[src/rtl/booth4_csa_iter.sv]
// booth4_csa_iter
// Iterative radix-4 Booth multiplier front end. One Booth digit of the
// multiplier is recoded per cycle. Its partial product is folded into a
// carry-save register pair (row_a = sum row, row_b = carry row). The two
// rows are handed to a downstream carry-propagate adder. That adder's sum,
// taken mod 2^(2N), is the unsigned product x*y. Its carry-out is meaningless.

module booth4_csa_iter #(
    parameter int N = 4
) (
    input  logic             clk,
    input  logic             rst_n,
    input  logic             in_valid,
    output logic             in_ready,
    input  logic [N-1:0]     x,
    input  logic [N-1:0]     y,
    output logic             out_valid,
    input  logic             out_ready,
    output logic [2*N-1:0]   row_a,
    output logic [2*N-1:0]   row_b
);

    localparam int W  = 2 * N;        // row width
    localparam int D  = N / 2 + 1;    // number of Booth digits
    localparam int KW = $clog2(D + 1);
    localparam int YW = N + 3;        // {2 zero guard bits, y, implicit y[-1]}

    typedef enum logic [1:0] {
        IDLE = 2'b00,
        BUSY = 2'b01,
        DONE = 2'b10
    } state_t;

    // Radix-4 Booth recode of a bit triple {y[2k+1], y[2k], y[2k-1]}.
    // Returns {neg, two, one}: the digit is (neg ? -1 : +1) * (two ? 2 : one).
    function automatic logic [2:0] booth_recode(input logic [2:0] trip);
        logic [2:0] code;
        case (trip)
            3'b000, 3'b111: code = 3'b000;  //  0
            3'b001, 3'b010: code = 3'b001;  // +1
            3'b011:         code = 3'b010;  // +2
            3'b100:         code = 3'b110;  // -2
            3'b101, 3'b110: code = 3'b101;  // -1
            default:        code = 3'b000;
        endcase
        return code;
    endfunction

    // Bitwise majority, the carry function of a 3:2 compressor.
    function automatic logic [W-1:0] maj3(input logic [W-1:0] a,
                                          input logic [W-1:0] b,
                                          input logic [W-1:0] c);
        return (a & b) | (a & c) | (b & c);
    endfunction

    state_t          state_r;
    state_t          state_next_s;
    logic            in_ready_r;
    logic            out_valid_r;
    logic            in_ready_next_s;
    logic            out_valid_next_s;
    logic            accept_s;
    logic            last_digit_s;

    logic [KW-1:0]   k_r;
    logic [W-1:0]    x_sh_r;      // x << 2k, mod 2^W
    logic [YW-1:0]   y_sh_r;      // y window; [2:0] is the current triple
    logic [W-1:0]    row_a_r;
    logic [W-1:0]    row_b_r;

    logic [2:0]      digit_s;
    logic            neg_s;
    logic [W-1:0]    mag_s;
    logic [W-1:0]    pp_s;
    logic [W-1:0]    sum_s;
    logic [W-1:0]    carry_s;

    // An operand pair is taken only while idle and advertising ready.
    assign accept_s     = (state_r == IDLE) && in_valid && in_ready_r;
    assign last_digit_s = (k_r == KW'(D - 1));

    // State register.
    always_ff @(posedge clk or negedge rst_n) begin
        if (!rst_n) begin
            state_r <= IDLE;
        end else begin
            state_r <= state_next_s;
        end
    end

    // Next-state decode: accept -> D digit cycles -> hold until consumed.
    always_comb begin
        state_next_s = state_r;
        case (state_r)
            IDLE: begin
                if (accept_s) begin
                    state_next_s = BUSY;
                end else begin
                    state_next_s = IDLE;
                end
            end
            BUSY: begin
                if (last_digit_s) begin
                    state_next_s = DONE;
                end else begin
                    state_next_s = BUSY;
                end
            end
            DONE: begin
                if (out_ready) begin
                    state_next_s = IDLE;
                end else begin
                    state_next_s = DONE;
                end
            end
            default: begin
                state_next_s = IDLE;
            end
        endcase
    end

    // Handshake flag values for the coming state, registered below.
    always_comb begin
        in_ready_next_s  = 1'b0;
        out_valid_next_s = 1'b0;
        case (state_next_s)
            IDLE: begin
                in_ready_next_s  = 1'b1;
                out_valid_next_s = 1'b0;
            end
            BUSY: begin
                in_ready_next_s  = 1'b0;
                out_valid_next_s = 1'b0;
            end
            DONE: begin
                in_ready_next_s  = 1'b0;
                out_valid_next_s = 1'b1;
            end
            default: begin
                in_ready_next_s  = 1'b0;
                out_valid_next_s = 1'b0;
            end
        endcase
    end

    // Registered handshake flags. Reset holds in_ready low until the first edge.
    always_ff @(posedge clk or negedge rst_n) begin
        if (!rst_n) begin
            in_ready_r  <= 1'b0;
            out_valid_r <= 1'b0;
        end else begin
            in_ready_r  <= in_ready_next_s;
            out_valid_r <= out_valid_next_s;
        end
    end

    // Current digit's partial product and its 3:2 compression with the rows.
    // A negative digit contributes ~m. Its +1 enters through the carry
    // row's free bit 0, which the left shift of the carries leaves open.
    always_comb begin
        digit_s = booth_recode(y_sh_r[2:0]);
        neg_s   = digit_s[2];
        if (digit_s[1]) begin
            mag_s = {x_sh_r[W-2:0], 1'b0};
        end else if (digit_s[0]) begin
            mag_s = x_sh_r;
        end else begin
            mag_s = {W{1'b0}};
        end
        if (neg_s) begin
            pp_s = ~mag_s;
        end else begin
            pp_s = mag_s;
        end
        sum_s   = row_a_r ^ row_b_r ^ pp_s;
        carry_s = maj3(row_a_r, row_b_r, pp_s);
        carry_s = {carry_s[W-2:0], neg_s};
    end

    // Datapath registers: load on accept, step one digit per busy cycle,
    // and hold everything while done or idle.
    always_ff @(posedge clk or negedge rst_n) begin
        if (!rst_n) begin
            k_r     <= {KW{1'b0}};
            x_sh_r  <= {W{1'b0}};
            y_sh_r  <= {YW{1'b0}};
            row_a_r <= {W{1'b0}};
            row_b_r <= {W{1'b0}};
        end else begin
            case (state_r)
                IDLE: begin
                    if (accept_s) begin
                        k_r     <= {KW{1'b0}};
                        x_sh_r  <= {{N{1'b0}}, x};
                        y_sh_r  <= {2'b00, y, 1'b0};
                        row_a_r <= {W{1'b0}};
                        row_b_r <= {W{1'b0}};
                    end else begin
                        k_r     <= k_r;
                        x_sh_r  <= x_sh_r;
                        y_sh_r  <= y_sh_r;
                        row_a_r <= row_a_r;
                        row_b_r <= row_b_r;
                    end
                end
                BUSY: begin
                    k_r     <= k_r + KW'(1'b1);
                    x_sh_r  <= {x_sh_r[W-3:0], 2'b00};
                    y_sh_r  <= {2'b00, y_sh_r[YW-1:2]};
                    row_a_r <= sum_s;
                    row_b_r <= carry_s;
                end
                default: begin
                    k_r     <= k_r;
                    x_sh_r  <= x_sh_r;
                    y_sh_r  <= y_sh_r;
                    row_a_r <= row_a_r;
                    row_b_r <= row_b_r;
                end
            endcase
        end
    end

    assign in_ready  = in_ready_r;
    assign out_valid = out_valid_r;
    assign row_a     = row_a_r;
    assign row_b     = row_b_r;

endmodule

[config.mk]
export PLATFORM = asap7
export DESIGN_NAME = booth4_csa_iter
export DESIGN_NICKNAME = d
export VERILOG_FILES = /design/src/rtl/booth4_csa_iter.sv
export SDC_FILE = /design/constraint.sdc
export NUM_CORES = 1
export LEC_CHECK = 0
export BUFFER_PORTS_ARGS = -buffer_cell BUFx2_ASAP7_75t_R
export CAP_MARGIN = 20
export CORE_ASPECT_RATIO = 0.75
export CORE_MARGIN = 1.5
export CORE_UTILIZATION = 64
export CORNER = TC
export CTS_BUF_LIST = BUFx2_ASAP7_75t_R
export CTS_CLUSTER_SIZE = 20
export DETAILED_ROUTE_END_ITERATION = 8
export GPL_ROUTABILITY_DRIVEN = 0
export PLACE_DENSITY = 0.88
export SYNTH_ARGS = -nofsm -noshare
export SYNTH_HDL_FRONTEND = slang
export SYNTH_SLANG_ARGS = --single-unit
[constraint.sdc]
# times in ps, capacitances in fF
create_clock -name clk -period 420 [get_ports clk]
set_input_delay 42 -clock clk [delete_from_list [all_inputs] [get_ports clk]]
set_output_delay 42 -clock clk [all_outputs]
set_load 2 [all_outputs]
# After elaboration in Yosys (flattened, before gate mapping)
# Memories as Yosys holds them, arrays and structs flattened.
# Index checks and enable logic that the tools add are counted.
# W data, S select, Z words.
# word_totals
regBits	37
rom_bits	24
input_bits	12
output_inout_bits	18
wordCells	47
n_memories	1
# mem_list
name	words	word_bits	rd	rd_ports_with_merged_regs	wr	line_no	rtl
(name not given)	8	3	1	0	0	38	case (trip)
# op_classes
add_sub_neg	1
n_eq_ne	5
muxes	18
n_bitwise	8
n_reduce_logical	6
# ops
op	count
$pmux W8 S2	3
$mux W8	5
$and A7 B7 Y7	3
$xor A8 B8 Y8	2
$or A7 B7 Y7	2
$pmux W7 S2	1
$not A8 Y8	1
$mux W7	1
$eq A2 B2 Y1 const B	3
$mux W2	3
$pmux W2 S3	1
$logic_not A2 Y1	2
$pmux W2 S2	1
$mux W1	3
$add A2 B1 Y2 const B	1
$eq A2 B1 Y1 const B	1
$logic_and A1 B1 Y1	2
$ne A2 B2 Y1 const B	1
$reduce_and A2 Y1	1
$reduce_bool A2 Y1	1

# Depth between registers and ports, before layout
# Gate-level depths: netlist of run 1.
# An unclocked memory read counts as a cell.
# depth
word_depth	9
mapped_depth	7

# Worst setup path after synthesis of run 1
# No wires, ideal clock.
# synth_path
path_type	reg2reg
start	reg y_sh_r[2]
end	reg row_a_r[4], in the netlist row_a[4]
setup_ps	28.2
arrival_ps	239.1
required_time_ps	391.8
setup_slack_ps	152.7
path_stages_with_launch	8
n_path_buf	2
cell_sequence	DFFASRHQNx1 -> BUFx12f -> BUFx12f -> XOR2x2 -> AOI221x1 -> XNOR2x1 -> OA21x2 -> OAI21x1
# synth_via
elab_chain_cells	7
# synth_lines
element	line_no	rtl
start, declared	67	logic [YW-1:0] y_sh_r;
start signal, assigned	186	y_sh_r <= {YW{1'b0}};
start signal, assigned	195	y_sh_r <= {2'b00, y, 1'b0};
start signal, assigned	201	y_sh_r <= y_sh_r;
$mem_v2 Z8 W3 *	--	
$mux W8	165	end else if (digit_s[0]) begin
$mux W8	163	if (digit_s[1]) begin
$not A8 Y8	171	pp_s = ~mag_s;
$mux W8 *	170	if (neg_s) begin
$xor A8 B8 Y8 *	175	sum_s = row_a_r ^ row_b_r ^ pp_s;
$pmux W8 S2 *	190	case (state_r)
end signal, assigned	187	row_a_r <= {W{1'b0}};
end signal, assigned	196	row_a_r <= {W{1'b0}};
end signal, assigned	202	row_a_r <= row_a_r;
end, declared	68	logic [W-1:0] row_a_r;
# Mark *: on every way between the ends. The rest lies on a longest branch, timed or not.
# A chain may end at the register's enable or synchronous reset.

# Worst setup path after layout of run 1
# Same ends and word-level chain as after synthesis.

==> reports/metrics.yaml, run 1 <==
post-route-min-period_ps: 320
overflow: 0
ys_ff_latch: 34
wirelength_um: 510
power.density_nw_per_um2: 17900
setup_viol: 0
setup-tns-final_ps: 0
coreArea_um2: 44.7
drc: 0
rsz0062_at_grt: "false"
ios: 30
antennaDiodeCount: 0
hold_path_depth: 2
r2r-start: "y_sh_r[2]"
relSlewSlack: 0.537
dp.cells: 291
cts_resized: 0
cts.clk_slew.worst_paths_ps: 35
grt_first_pass_wirelength_um: 858
maxCapViolations: 0
synth_cell_types: 34
ff2ff_setup_slack_ps: 100
critPathCaptureType: "flop"
n_fill_cell: 245
wl_per_cell_um: 1.71
postSynthAreaPerCell_um2: 0.154
dr.pass1.iters: 3
rows: 21
initial_core_util: 0.677
grt_pass1_vias: 1800
fin_crit_sh: 0.761
die_area_um2: 97.9
drt_iter0_markers: 39
seq_area_frac_synth: 0.426
ys.warnings.count: 1
cts_tree: "built"
post-route-util: 0.767
syn_inst: 197
num_vias: 1970
path_class: "reg -> reg"
grt_max_degree: 35
cp_max_fo: 13
hold_class: "in -> reg"
ctsLongestPathBuffers: 2
final_cells: 299
cts_setup_buffers: 0
postRouteAntennaNets: 0
numCtsBuffers: 5
min_from: "y[2]"
root_buffer: "BUFx2"
hold_viol_final: 0
async_flop_share: 1.00
start_kind: "flop"
clock_latency_ps: 52
area_growth_pct: 13.3
dpl.hpwl_um: 387
whs_ps: 3.86
arrival_ps: 352
die_y_um: 8.95
synth_flop_cell: "DFFASRHQNx1"
min_to: "y_sh_r[3]"
port-buffer-count: 29
clock-sinks: 34
htreeDepth: 2
syn_area_um2: 30.3
cp.required_ps: 453
worst_pin_slew_ps: 148
max-vdd-ir-drop_mv: 5.94
r2r_end: "row_a[4]"
total_power_uw: 615
p_leak_uw: 0.0215
grtUsageTotal: 0.0670
status: "finished clean"
clock_skew_ps: 5.65
postCtsHoldBufs: 0
slew_viol_final: 0
drive_above_1_share: 0.304
worst_r2r_path_depth: 6
dieWidth_um: 10.9
num-nets-final: 268
max_freq_ghz: 3.13
vias_per_cell: 6.59
-- per-stage QoR --
stage / setup slack, ps / area [µm²]
finish: 100 / 34.3
global route: 92.6 / 34.3
CTS: 102 / 34.3
global placement: 108 / 33.7
detailed placement: 104 / 33.7
floorplan: 153 / 31.7
-- layout by cell type, fill, tap and decap left out, drive strengths merged --
| cell type | count |
|---|---|
| OA211 | 2 |
| NAND2 | 4 |
| DFFASRHQN | 34 |
| OAI21 | 15 |
| AO32 | 6 |
| OR3 | 8 |
| AO22 | 4 |
| MAJ | 7 |
| OR2 | 1 |
| AND3 | 6 |
| AO221 | 1 |
| XOR2 | 6 |
| OAI22 | 6 |
| XNOR2 | 10 |
| OA21 | 10 |
| AOI21 | 3 |
| BUF | 36 |
| AND4 | 1 |
| NOR2 | 6 |
| TIEHI | 34 |
| AOI22 | 1 |
| AOI221 | 4 |
| AND2 | 1 |
| AO21 | 10 |
| OR4 | 1 |
| NAND3 | 5 |
| INV | 35 |
-- cells by family (layout without fill, tap and decap cells) --
family,Yosys count,in the layout,share of synthesized area
DFF,34,34,0.426
buffers and inverters,44,71,0.0969
adders and majority gates,7,7,0.0304
and+or+nand+nor,33,33,0.113
AOI/OAI and AO/OA,62,62,0.246
xor gates and xnor gates,16,16,0.0863
other,1,34,0.00145
-- registers in the layout (all words and copies together), names as in the netlist --
name,cells
row_a,8
out_valid,1
x_sh_r,8
state_r,1
y_sh_r,5
row_b,8
in_ready,1
k_r,2
-- cells in the mapped netlist (3+ instances only) --
master / number / share of area
AND3x1: 6 / 0.017
AO21x1: 9 / 0.026
AO22x1: 4 / 0.017
AO32x1: 6 / 0.023
AOI21x1: 3 / 0.012
AOI221x1: 4 / 0.027
BUFx2: 5 / 0.012
BUFx6f: 3 / 0.014
DFFASRHQNx1: 34 / 0.43
INVx1: 30 / 0.043
MAJx2: 7 / 0.030
NAND2x1: 4 / 0.012
NAND3x1: 5 / 0.027
NOR2x1: 5 / 0.014
OA21x2: 10 / 0.034
OAI21x1: 15 / 0.058
OAI22x1: 6 / 0.029
OR3x1: 8 / 0.023
XNOR2x1: 3 / 0.017
XNOR2x2: 7 / 0.037
XOR2x2: 6 / 0.032
-- area by class of cell --
| class | count | area, µm² | area share |
|---|---|---|---|
| repair buffers | 31 | 2.29 | 0.0668 |
| clock inverters | 3 | 0.204 | 0.00595 |
| inverters | 32 | 1.43 | 0.0417 |
| multi-input cells | 118 | 14.4 | 0.420 |
| well taps | 42 | 1.22 | 0.0357 |
| flip-flops and latches | 34 | 12.9 | 0.376 |
| clock buffers | 5 | 0.365 | 0.0106 |
| tie cells | 34 | 1.49 | 0.0434 |
-- worst max-delay path by stage --
stage                         start  slack [ps]       end
after floorplan           y_sh_r[2]         153  row_a[4]
after global placement    y_sh_r[2]         108  row_a[4]
after detailed placement  y_sh_r[2]         104  row_a[4]
after CTS                 y_sh_r[2]         102  row_a[4]
after global routing      y_sh_r[2]          93  row_a[4]
final                     y_sh_r[2]         100  row_a[4]
-- worst max-delay path: stages, from the launching register on --
cell and delay, ps:
DFFASRHQNx1 114, BUFx3 47, XOR2x2 36, AOI221x1 26, XNOR2x1 35, OA21x2 29, OAI21x1 12
-- power by group --
part	switching, µW	internal [µW]	total, µW
clock	33.3	14.7	48.1
sequential	57.4	142	199
combinational	193	175	368
-- routing by layer --
layer,part of all wire,GRT usage,routed length (µm),vias up
M6,0,0,0,0
M1,-,-,-,752
M7,0,0,0,-
M5,0.033,0.0193,17,0
M3,0.48,0.131,244,133
M2,0.36,0.150,185,1067
M4,0.12,0.0279,63,18
Note: power is estimated with default switching activity, not from simulation.
==> inputs of run 2 (changes only) <==
--- a/config.mk
+++ b/config.mk
@@ -9,13 +9,13 @@
 export CAP_MARGIN = 20
 export CORE_ASPECT_RATIO = 0.75
 export CORE_MARGIN = 1.5
-export CORE_UTILIZATION = 64
+export CORE_UTILIZATION = 54
 export CORNER = TC
 export CTS_BUF_LIST = BUFx2_ASAP7_75t_R
 export CTS_CLUSTER_SIZE = 20
 export DETAILED_ROUTE_END_ITERATION = 8
 export GPL_ROUTABILITY_DRIVEN = 0
-export PLACE_DENSITY = 0.88
+export PLACE_DENSITY = 0.8
 export SYNTH_ARGS = -nofsm -noshare
 export SYNTH_HDL_FRONTEND = slang
 export SYNTH_SLANG_ARGS = --single-unit
==> constraint.sdc (replaced) <==
# times in ps, capacitances in fF
create_clock -name clk -period 260 [get_ports clk]
set_input_delay 26 -clock clk [delete_from_list [all_inputs] [get_ports clk]]
set_output_delay 26 -clock clk [all_outputs]
set_load 2 [all_outputs]
==> run 2 against run 1 <==
Sequential cell count is the same. The flow now finishes with violations (setup timing). Fmax up 20%. Register-to-register slack got worse by 110 ps. Combinational power increased by 95%.
==> reports/metrics.yaml, run 2 (synthesized netlist as in run 1, its figures left out) <==
slew_viol_final: 0  # unchanged
stdcell_area_um2: 37.3  # +8.8%
p_leak_uw: 0.0260  # +21%
worst_r2r_path_depth: 7  # +1
crit_cells: 7  # +1
hold_path_depth: 3  # +1
worst_pin_slew_ps: 151  # +2.54 ps
drive_above_1_share: 0.375  # +0.0719
vias_per_cell: 6.55  # -0.63%
antennaDiodeCount: 0  # unchanged
die_area_um2: 110  # +13%
r2r-start: "y_sh_r[1]"
relSlewSlack: 0.529  # -0.00792
grtUsageTotal: 0.0635  # -0.00356
layout_commonest_cell: "BUFx2"
final_cells: 331  # +11%
clock_latency_ps: 51  # about the same
post-route-util: 0.700  # -0.0670
clock_skew_ps: 4.48  # -1.17 ps
ios: 30  # unchanged
r2r_end: "row_a[1]"
ff_latch_area_um2: 12.9  # unchanged
hold_class: "in -> reg"
cts.clk_slew.worst_paths_ps: 29  # -6 ps
dp.cells: 313  # +7.6%
cpMaxStageDelayCell: "DFFASRHQNx1"
grt_first_pass_wirelength_um: 897  # +4.5%
path_class: "reg -> reg"
power.density_nw_per_um2: 29200  # +62%
cp_num_buf_inv: 2  # +1
wl_per_cell_um: 1.69  # -0.63%
ctsLongestPathBuffers: 2  # unchanged
start_kind: "flop"
dpl_cell_area_um2: 35.7  # +5.9%
setup_viol: 5  # +5
worstPathCellList: "BUFx6f, XOR2x2, INVx1, OA211x2, XNOR2x1, OAI21x1, OA21x2"
violations: "setup timing"
critPathTopFamily: "compound AO/OA/AOI/OAI gates"
wirelength_um: 561  # +10%
layout_common_cells: "40 x BUFx2, 34 x DFFASRHQNx1, 34 x TIEHIx1"
postRouteAntennaNets: 0  # unchanged
overflow: 0  # unchanged
multi_input_area_um2: 14.4  # +0.41%
grt_max_degree: 35  # unchanged
coreArea_um2: 53.3  # +19%
status: "finished with violations"
fin_crit_sh: 1.02  # +0.261
pre_cts_ws_ps: -1.74  # -106 ps
drc: 0  # unchanged
clock-sinks: 34  # unchanged
timing.critical_path.from: "y_sh_r[1]"
post-route-min-period_ps: 266  # -54.0 ps
drt_iter0_markers: 37  # -5.1%
root_buffer: "BUFx2"
fin_ws_ps: -5.68  # -106 ps
initial_core_util: 0.567  # -0.109
rows: 23  # +9.5%
cp_max_fo: 8  # -5
critPathCaptureType: "flop"
n_fill_cell: 296  # +21%
num_vias: 2167  # +10%
rsz0062_at_grt: "true"
grt_pass1_vias: 1911  # +6.2%
dr.pass1.iters: 4  # +1
setup-tns-final_ps: -10.9  # -10.9 ps
numCtsBuffers: 5  # unchanged
htreeDepth: 2  # unchanged
cp-endpoint: "row_a[1]"
ff2ff_setup_slack_ps: -6  # -106 ps
dieWidth_um: 11.6  # +6.4%
dpl.hpwl_um: 425  # +9.7%
cp.required_ps: 294  # -159 ps
cp_slowest_stage_delay_ps: 65  # -49 ps
max-vdd-ir-drop_mv: 9.11  # +53%
num-nets-final: 298  # +11%
maxCapViolations: 0  # unchanged
arrival_ps: 300  # -53 ps
hold_viol_final: 0  # unchanged
cts_tree: "built"
port-buffer-count: 29  # unchanged
max_freq_ghz: 3.76  # +20%
area_growth_pct: 23.3
die_y_um: 9.48  # +5.9%
==> run 2: cell types whose count changed in the layout (fill, tap and decap cells not counted) <==
| cell | before | now |
|---|---|---|
| INVx3 | 2 | 0 |
| BUFx2 | 34 | 40 |
| BUFx3 | 2 | 18 |
| NOR2x1 | 5 | 4 |
| NOR2x2 | 1 | 2 |
| BUFx6f | 0 | 8 |
==> run 2: power by group <==
group          switching, µW  internal, µW
Combinational            358           361
Sequential              69.5           230
Clock                   49.0          20.8
==> run 2: stage by stage <==
step | hold WS (ps) | power, µW
2_1_floorplan | 4.84 | 872
3_3_place_gp | 51.5 | 986
3_5_place_dp | 51.8 | 996
4_1_cts | 6.93 | 1080
5_1_grt | 4.12 | 1130
6_report | 7.65 | 1090
==> run 2: metal layers <==
metal | GRT usage | part of all wire | wire (µm) | up-vias
M7 | 0 | 0 | 0 | -
M3 | 0.127 | 0.50 | 278 | 123
M2 | 0.141 | 0.38 | 213 | 1216
M1 | - | - | - | 811
M5 | 0.0157 | 0.020 | 11 | 0
M4 | 0.0248 | 0.10 | 58 | 17
M6 | 0 | 0 | 0 | 0
==> run 2: repair_timing <==
action	in CTS	in global routing
setup buffers	4	2
endpoints found under the setup margin	5	9
pin swaps	3	5
resized for setup	1	2
endpoints found under the hold margin	18	0
hold buffers	6	0
cloned	0	0
==> run 2: worst min path at each step <==
| stage | from | end | slack (ps) |
|---|---|---|---|
| after CTS | x[3] | x_sh_r[3] | 7 |
| after global routing | y[1] | y_sh_r[2] | 4 |
| after floorplan | rst_n | in_ready | 5 |
| after detailed placement | x[1] | x_sh_r[1] | 52 |
| after global placement | x[1] | x_sh_r[1] | 52 |
| final | y[1] | y_sh_r[2] | 8 |
==> run 2: worst reg2reg max path, stage delays in order, from the launching register on <==
cell and delay, ps:
DFFASRHQNx1 65, BUFx6f 26, XOR2x2 45, INVx1 13, OA211x2 38, XNOR2x1 27, OAI21x1 14, OA21x2 22
==> run 2: layout make-up <==
| cell class | count | area share |
|---|---|---|
| Inverter | 32 | 0.0383 |
| Multi-Input combinational cell | 118 | 0.387 |
| Clock buffer | 5 | 0.00977 |
| Timing Repair Buffer | 61 | 0.142 |
| Sequential cell | 34 | 0.345 |
| Clock inverter | 1 | 0.00156 |
| Tie cell | 34 | 0.0399 |
| Tap cell | 46 | 0.0360 |
==> inputs of run 3 (changes only) <==
--- a/config.mk
+++ b/config.mk
@@ -15,7 +15,7 @@
 export CTS_CLUSTER_SIZE = 20
 export DETAILED_ROUTE_END_ITERATION = 8
 export GPL_ROUTABILITY_DRIVEN = 0
-export PLACE_DENSITY = 0.8
+export PLACE_DENSITY = 0.88
 export SYNTH_ARGS = -nofsm -noshare
 export SYNTH_HDL_FRONTEND = slang
 export SYNTH_SLANG_ARGS = --single-unit
==> run 3 against run 2 <==
The flow still finishes with violations (setup timing). Fmax decreased by 2.3%. Cell count increased by 0.91%. Non-clock buffer count increased by 1. Clock-buffer cell count increased by 1. Cell area increased by 0.12%. Core utilization increased by 0.082 points. Critical path depth unchanged. Via count increased by 0.97%. Clock power increased by 10%. Critical path type unchanged. Critical endpoint unchanged. Highest routed layer unchanged.
==> reports/metrics.yaml, run 3 (synthesized netlist as in run 1, its figures left out) <==
status: "finished with violations"
violations: "setup timing"
slew_viol_final: 0  # unchanged
drt_iter0_markers: 65  # +76%
num-nets-final: 299  # +0.34%
cp.required_ps: 296  # +2 ps
grt_pass1_vias: 2017  # +5.5%
pre_cts_ws_ps: -14.3  # -12.5 ps
route.m4.wl_um: 76  # +31%
dieWidth_um: 11.6  # unchanged
fin_ws_ps: -12.1  # -6.37 ps
dr.pass1.iters: 3  # -1
area_growth_pct: 23.5
overflow: 0  # unchanged
cp_max_fo: 6  # -2
antennaDiodeCount: 0  # unchanged
ios: 30  # unchanged
wl_per_cell_um: 1.74  # +2.6%
cp_num_buf_inv: 2  # unchanged
ctsLongestPathBuffers: 2  # unchanged
start_kind: "flop"
cp_slowest_stage_delay_ps: 67  # +3 ps
drive_above_1_share: 0.382  # +0.00651
die_area_um2: 110  # unchanged
worst_pin_slew_ps: 157  # +5.98 ps
p_leak_uw: 0.0258  # -0.53%
root_buffer: "BUFx2"
layout_common_cells: "41 x BUFx2, 34 x DFFASRHQNx1, 34 x TIEHIx1"
die_y_um: 9.48  # unchanged
hold_viol_final: 0  # unchanged
setup_viol: 8  # +3
max_freq_ghz: 3.68  # -2.3%
ff_latch_area_um2: 12.9  # unchanged
power.density_nw_per_um2: 29800  # +2.1%
num_vias: 2188  # +0.97%
hold_class: "in -> reg"
dpl.hpwl_um: 430  # +1.2%
numCtsBuffers: 5  # unchanged
layout_commonest_cell: "BUFx2"
use_m2: 0.155  # +0.0133
setup-tns-final_ps: -54.8  # -43.9 ps
relSlewSlack: 0.510  # -0.0187
m2_length_um: 217  # +1.9%
critPathTopFamily: "compound AO/OA/AOI/OAI gates"
critPathCaptureType: "flop"
fin_crit_sh: 1.05  # +0.0245
path_class: "reg -> reg"
coreArea_um2: 53.3  # unchanged
rows: 23  # unchanged
cpMaxStageDelayCell: "DFFASRHQNx1"
dr_wl_m3_um: 277  # -0.36%
arrival_ps: 308  # +8 ps
rsz0062_at_grt: "true"
use_m4: 0.0273  # +0.00251
multi_input_area_um2: 14.4  # unchanged
worstPathCellList: "BUFx3, XOR2x2, INVx1, OA211x2, XNOR2x1, OAI21x1, OA21x2"
clock-sinks: 34  # unchanged
post-route-util: 0.701  # +0.000820
clock_skew_ps: 4.63  # +0.146 ps
drc: 0  # unchanged
n_fill_cell: 270  # -8.8%
grt_first_pass_wirelength_um: 962  # +7.2%
clock_latency_ps: 52  # about the same
grt_max_degree: 35  # unchanged
maxCapViolations: 0  # unchanged
cts.clk_slew.worst_paths_ps: 31  # +2 ps
wirelength_um: 581  # +3.6%
initial_core_util: 0.567  # unchanged
grtUsageTotal: 0.0672  # +0.00368
max-vdd-ir-drop_mv: 9.34  # +2.5%
m3_usage: 0.130  # +0.00313
top_usage_layer: "M2"
postRouteAntennaNets: 0  # unchanged
post-route-min-period_ps: 272  # +6.37 ps
htreeDepth: 2  # unchanged
vias_per_cell: 6.55  # about the same
cts_tree: "built"
port-buffer-count: 29  # unchanged
[run 3: routing by layer]
layer,up-vias,share of wire
M4,16,0.13
M5,0,0.015
M1,812,-
M7,-,0
M6,0,0
M3,147,0.48
M2,1213,0.37
[run 3: path summary, 6_finish.rpt]
kind | from | endpoint | slack (ps) | cells past startpoint
setup / recovery | y_sh_r[0] | row_a[1] | -12 | 7
hold / removal | x[2] | x_sh_r[2] | 6 | 3
setup reg to reg | y_sh_r[0] | row_a[1] | -12 | 7
hold reg to reg | row_a[7] | row_a[7] | 61 | 1
max in group asynchronous | rst_n | row_b[7] | 211 | 2
min in group asynchronous | rst_n | row_a[4] | 7 | 2
[run 3: through the flow]
stage / instances / power (µW) / hold slack, ps / cell area, µm²
CTS: 333 / 1110 / 3.58 / 37.3
finish: 334 / 1110 / 5.97 / 37.4
detailed placement: 316 / 1020 / 51.7 / 35.9
global route: 334 / 1150 / 3.72 / 37.4
floorplan: 230 / 872 / 4.84 / 31.7
global placement: 316 / 1010 / 51.4 / 35.9
[run 3: worst register-to-register path, delay by kind of cell (launching register included)]
family / cells / stage delay [ps]
XOR/XNOR: 2 / 73
AO/OA/AOI/OAI: 3 / 76
buffers and inverters: 2 / 41
flip-flops: 1 / 67
[run 3: cell type report]
type | count | share of cell area
multi-input cells | 118 | 0.387
repair buffers | 62 | 0.139
inverters | 32 | 0.0383
flip-flops and latches | 34 | 0.345
clock buffers | 6 | 0.0117
tie cells | 34 | 0.0398
clock inverters | 2 | 0.00312
well taps | 46 | 0.0359
[run 3: power by group]
part | total (µW) | internal, µW | switching, µW | leakage, µW
sequential | 301 | 230 | 71.2 | 0.00538
combinational | 734 | 371 | 363 | 0.0199
clock | 77.1 | 25.3 | 51.8 | 0.000512
[run 3: timing repair]
action | CTS | global route
endpoints found under the setup margin | 9 | 14
setup buffers | 3 | 1
endpoints found under the hold margin | 40 | 0
hold buffers | 6 | 0
resized for setup | 2 | 0
pin swaps | 9 | 3
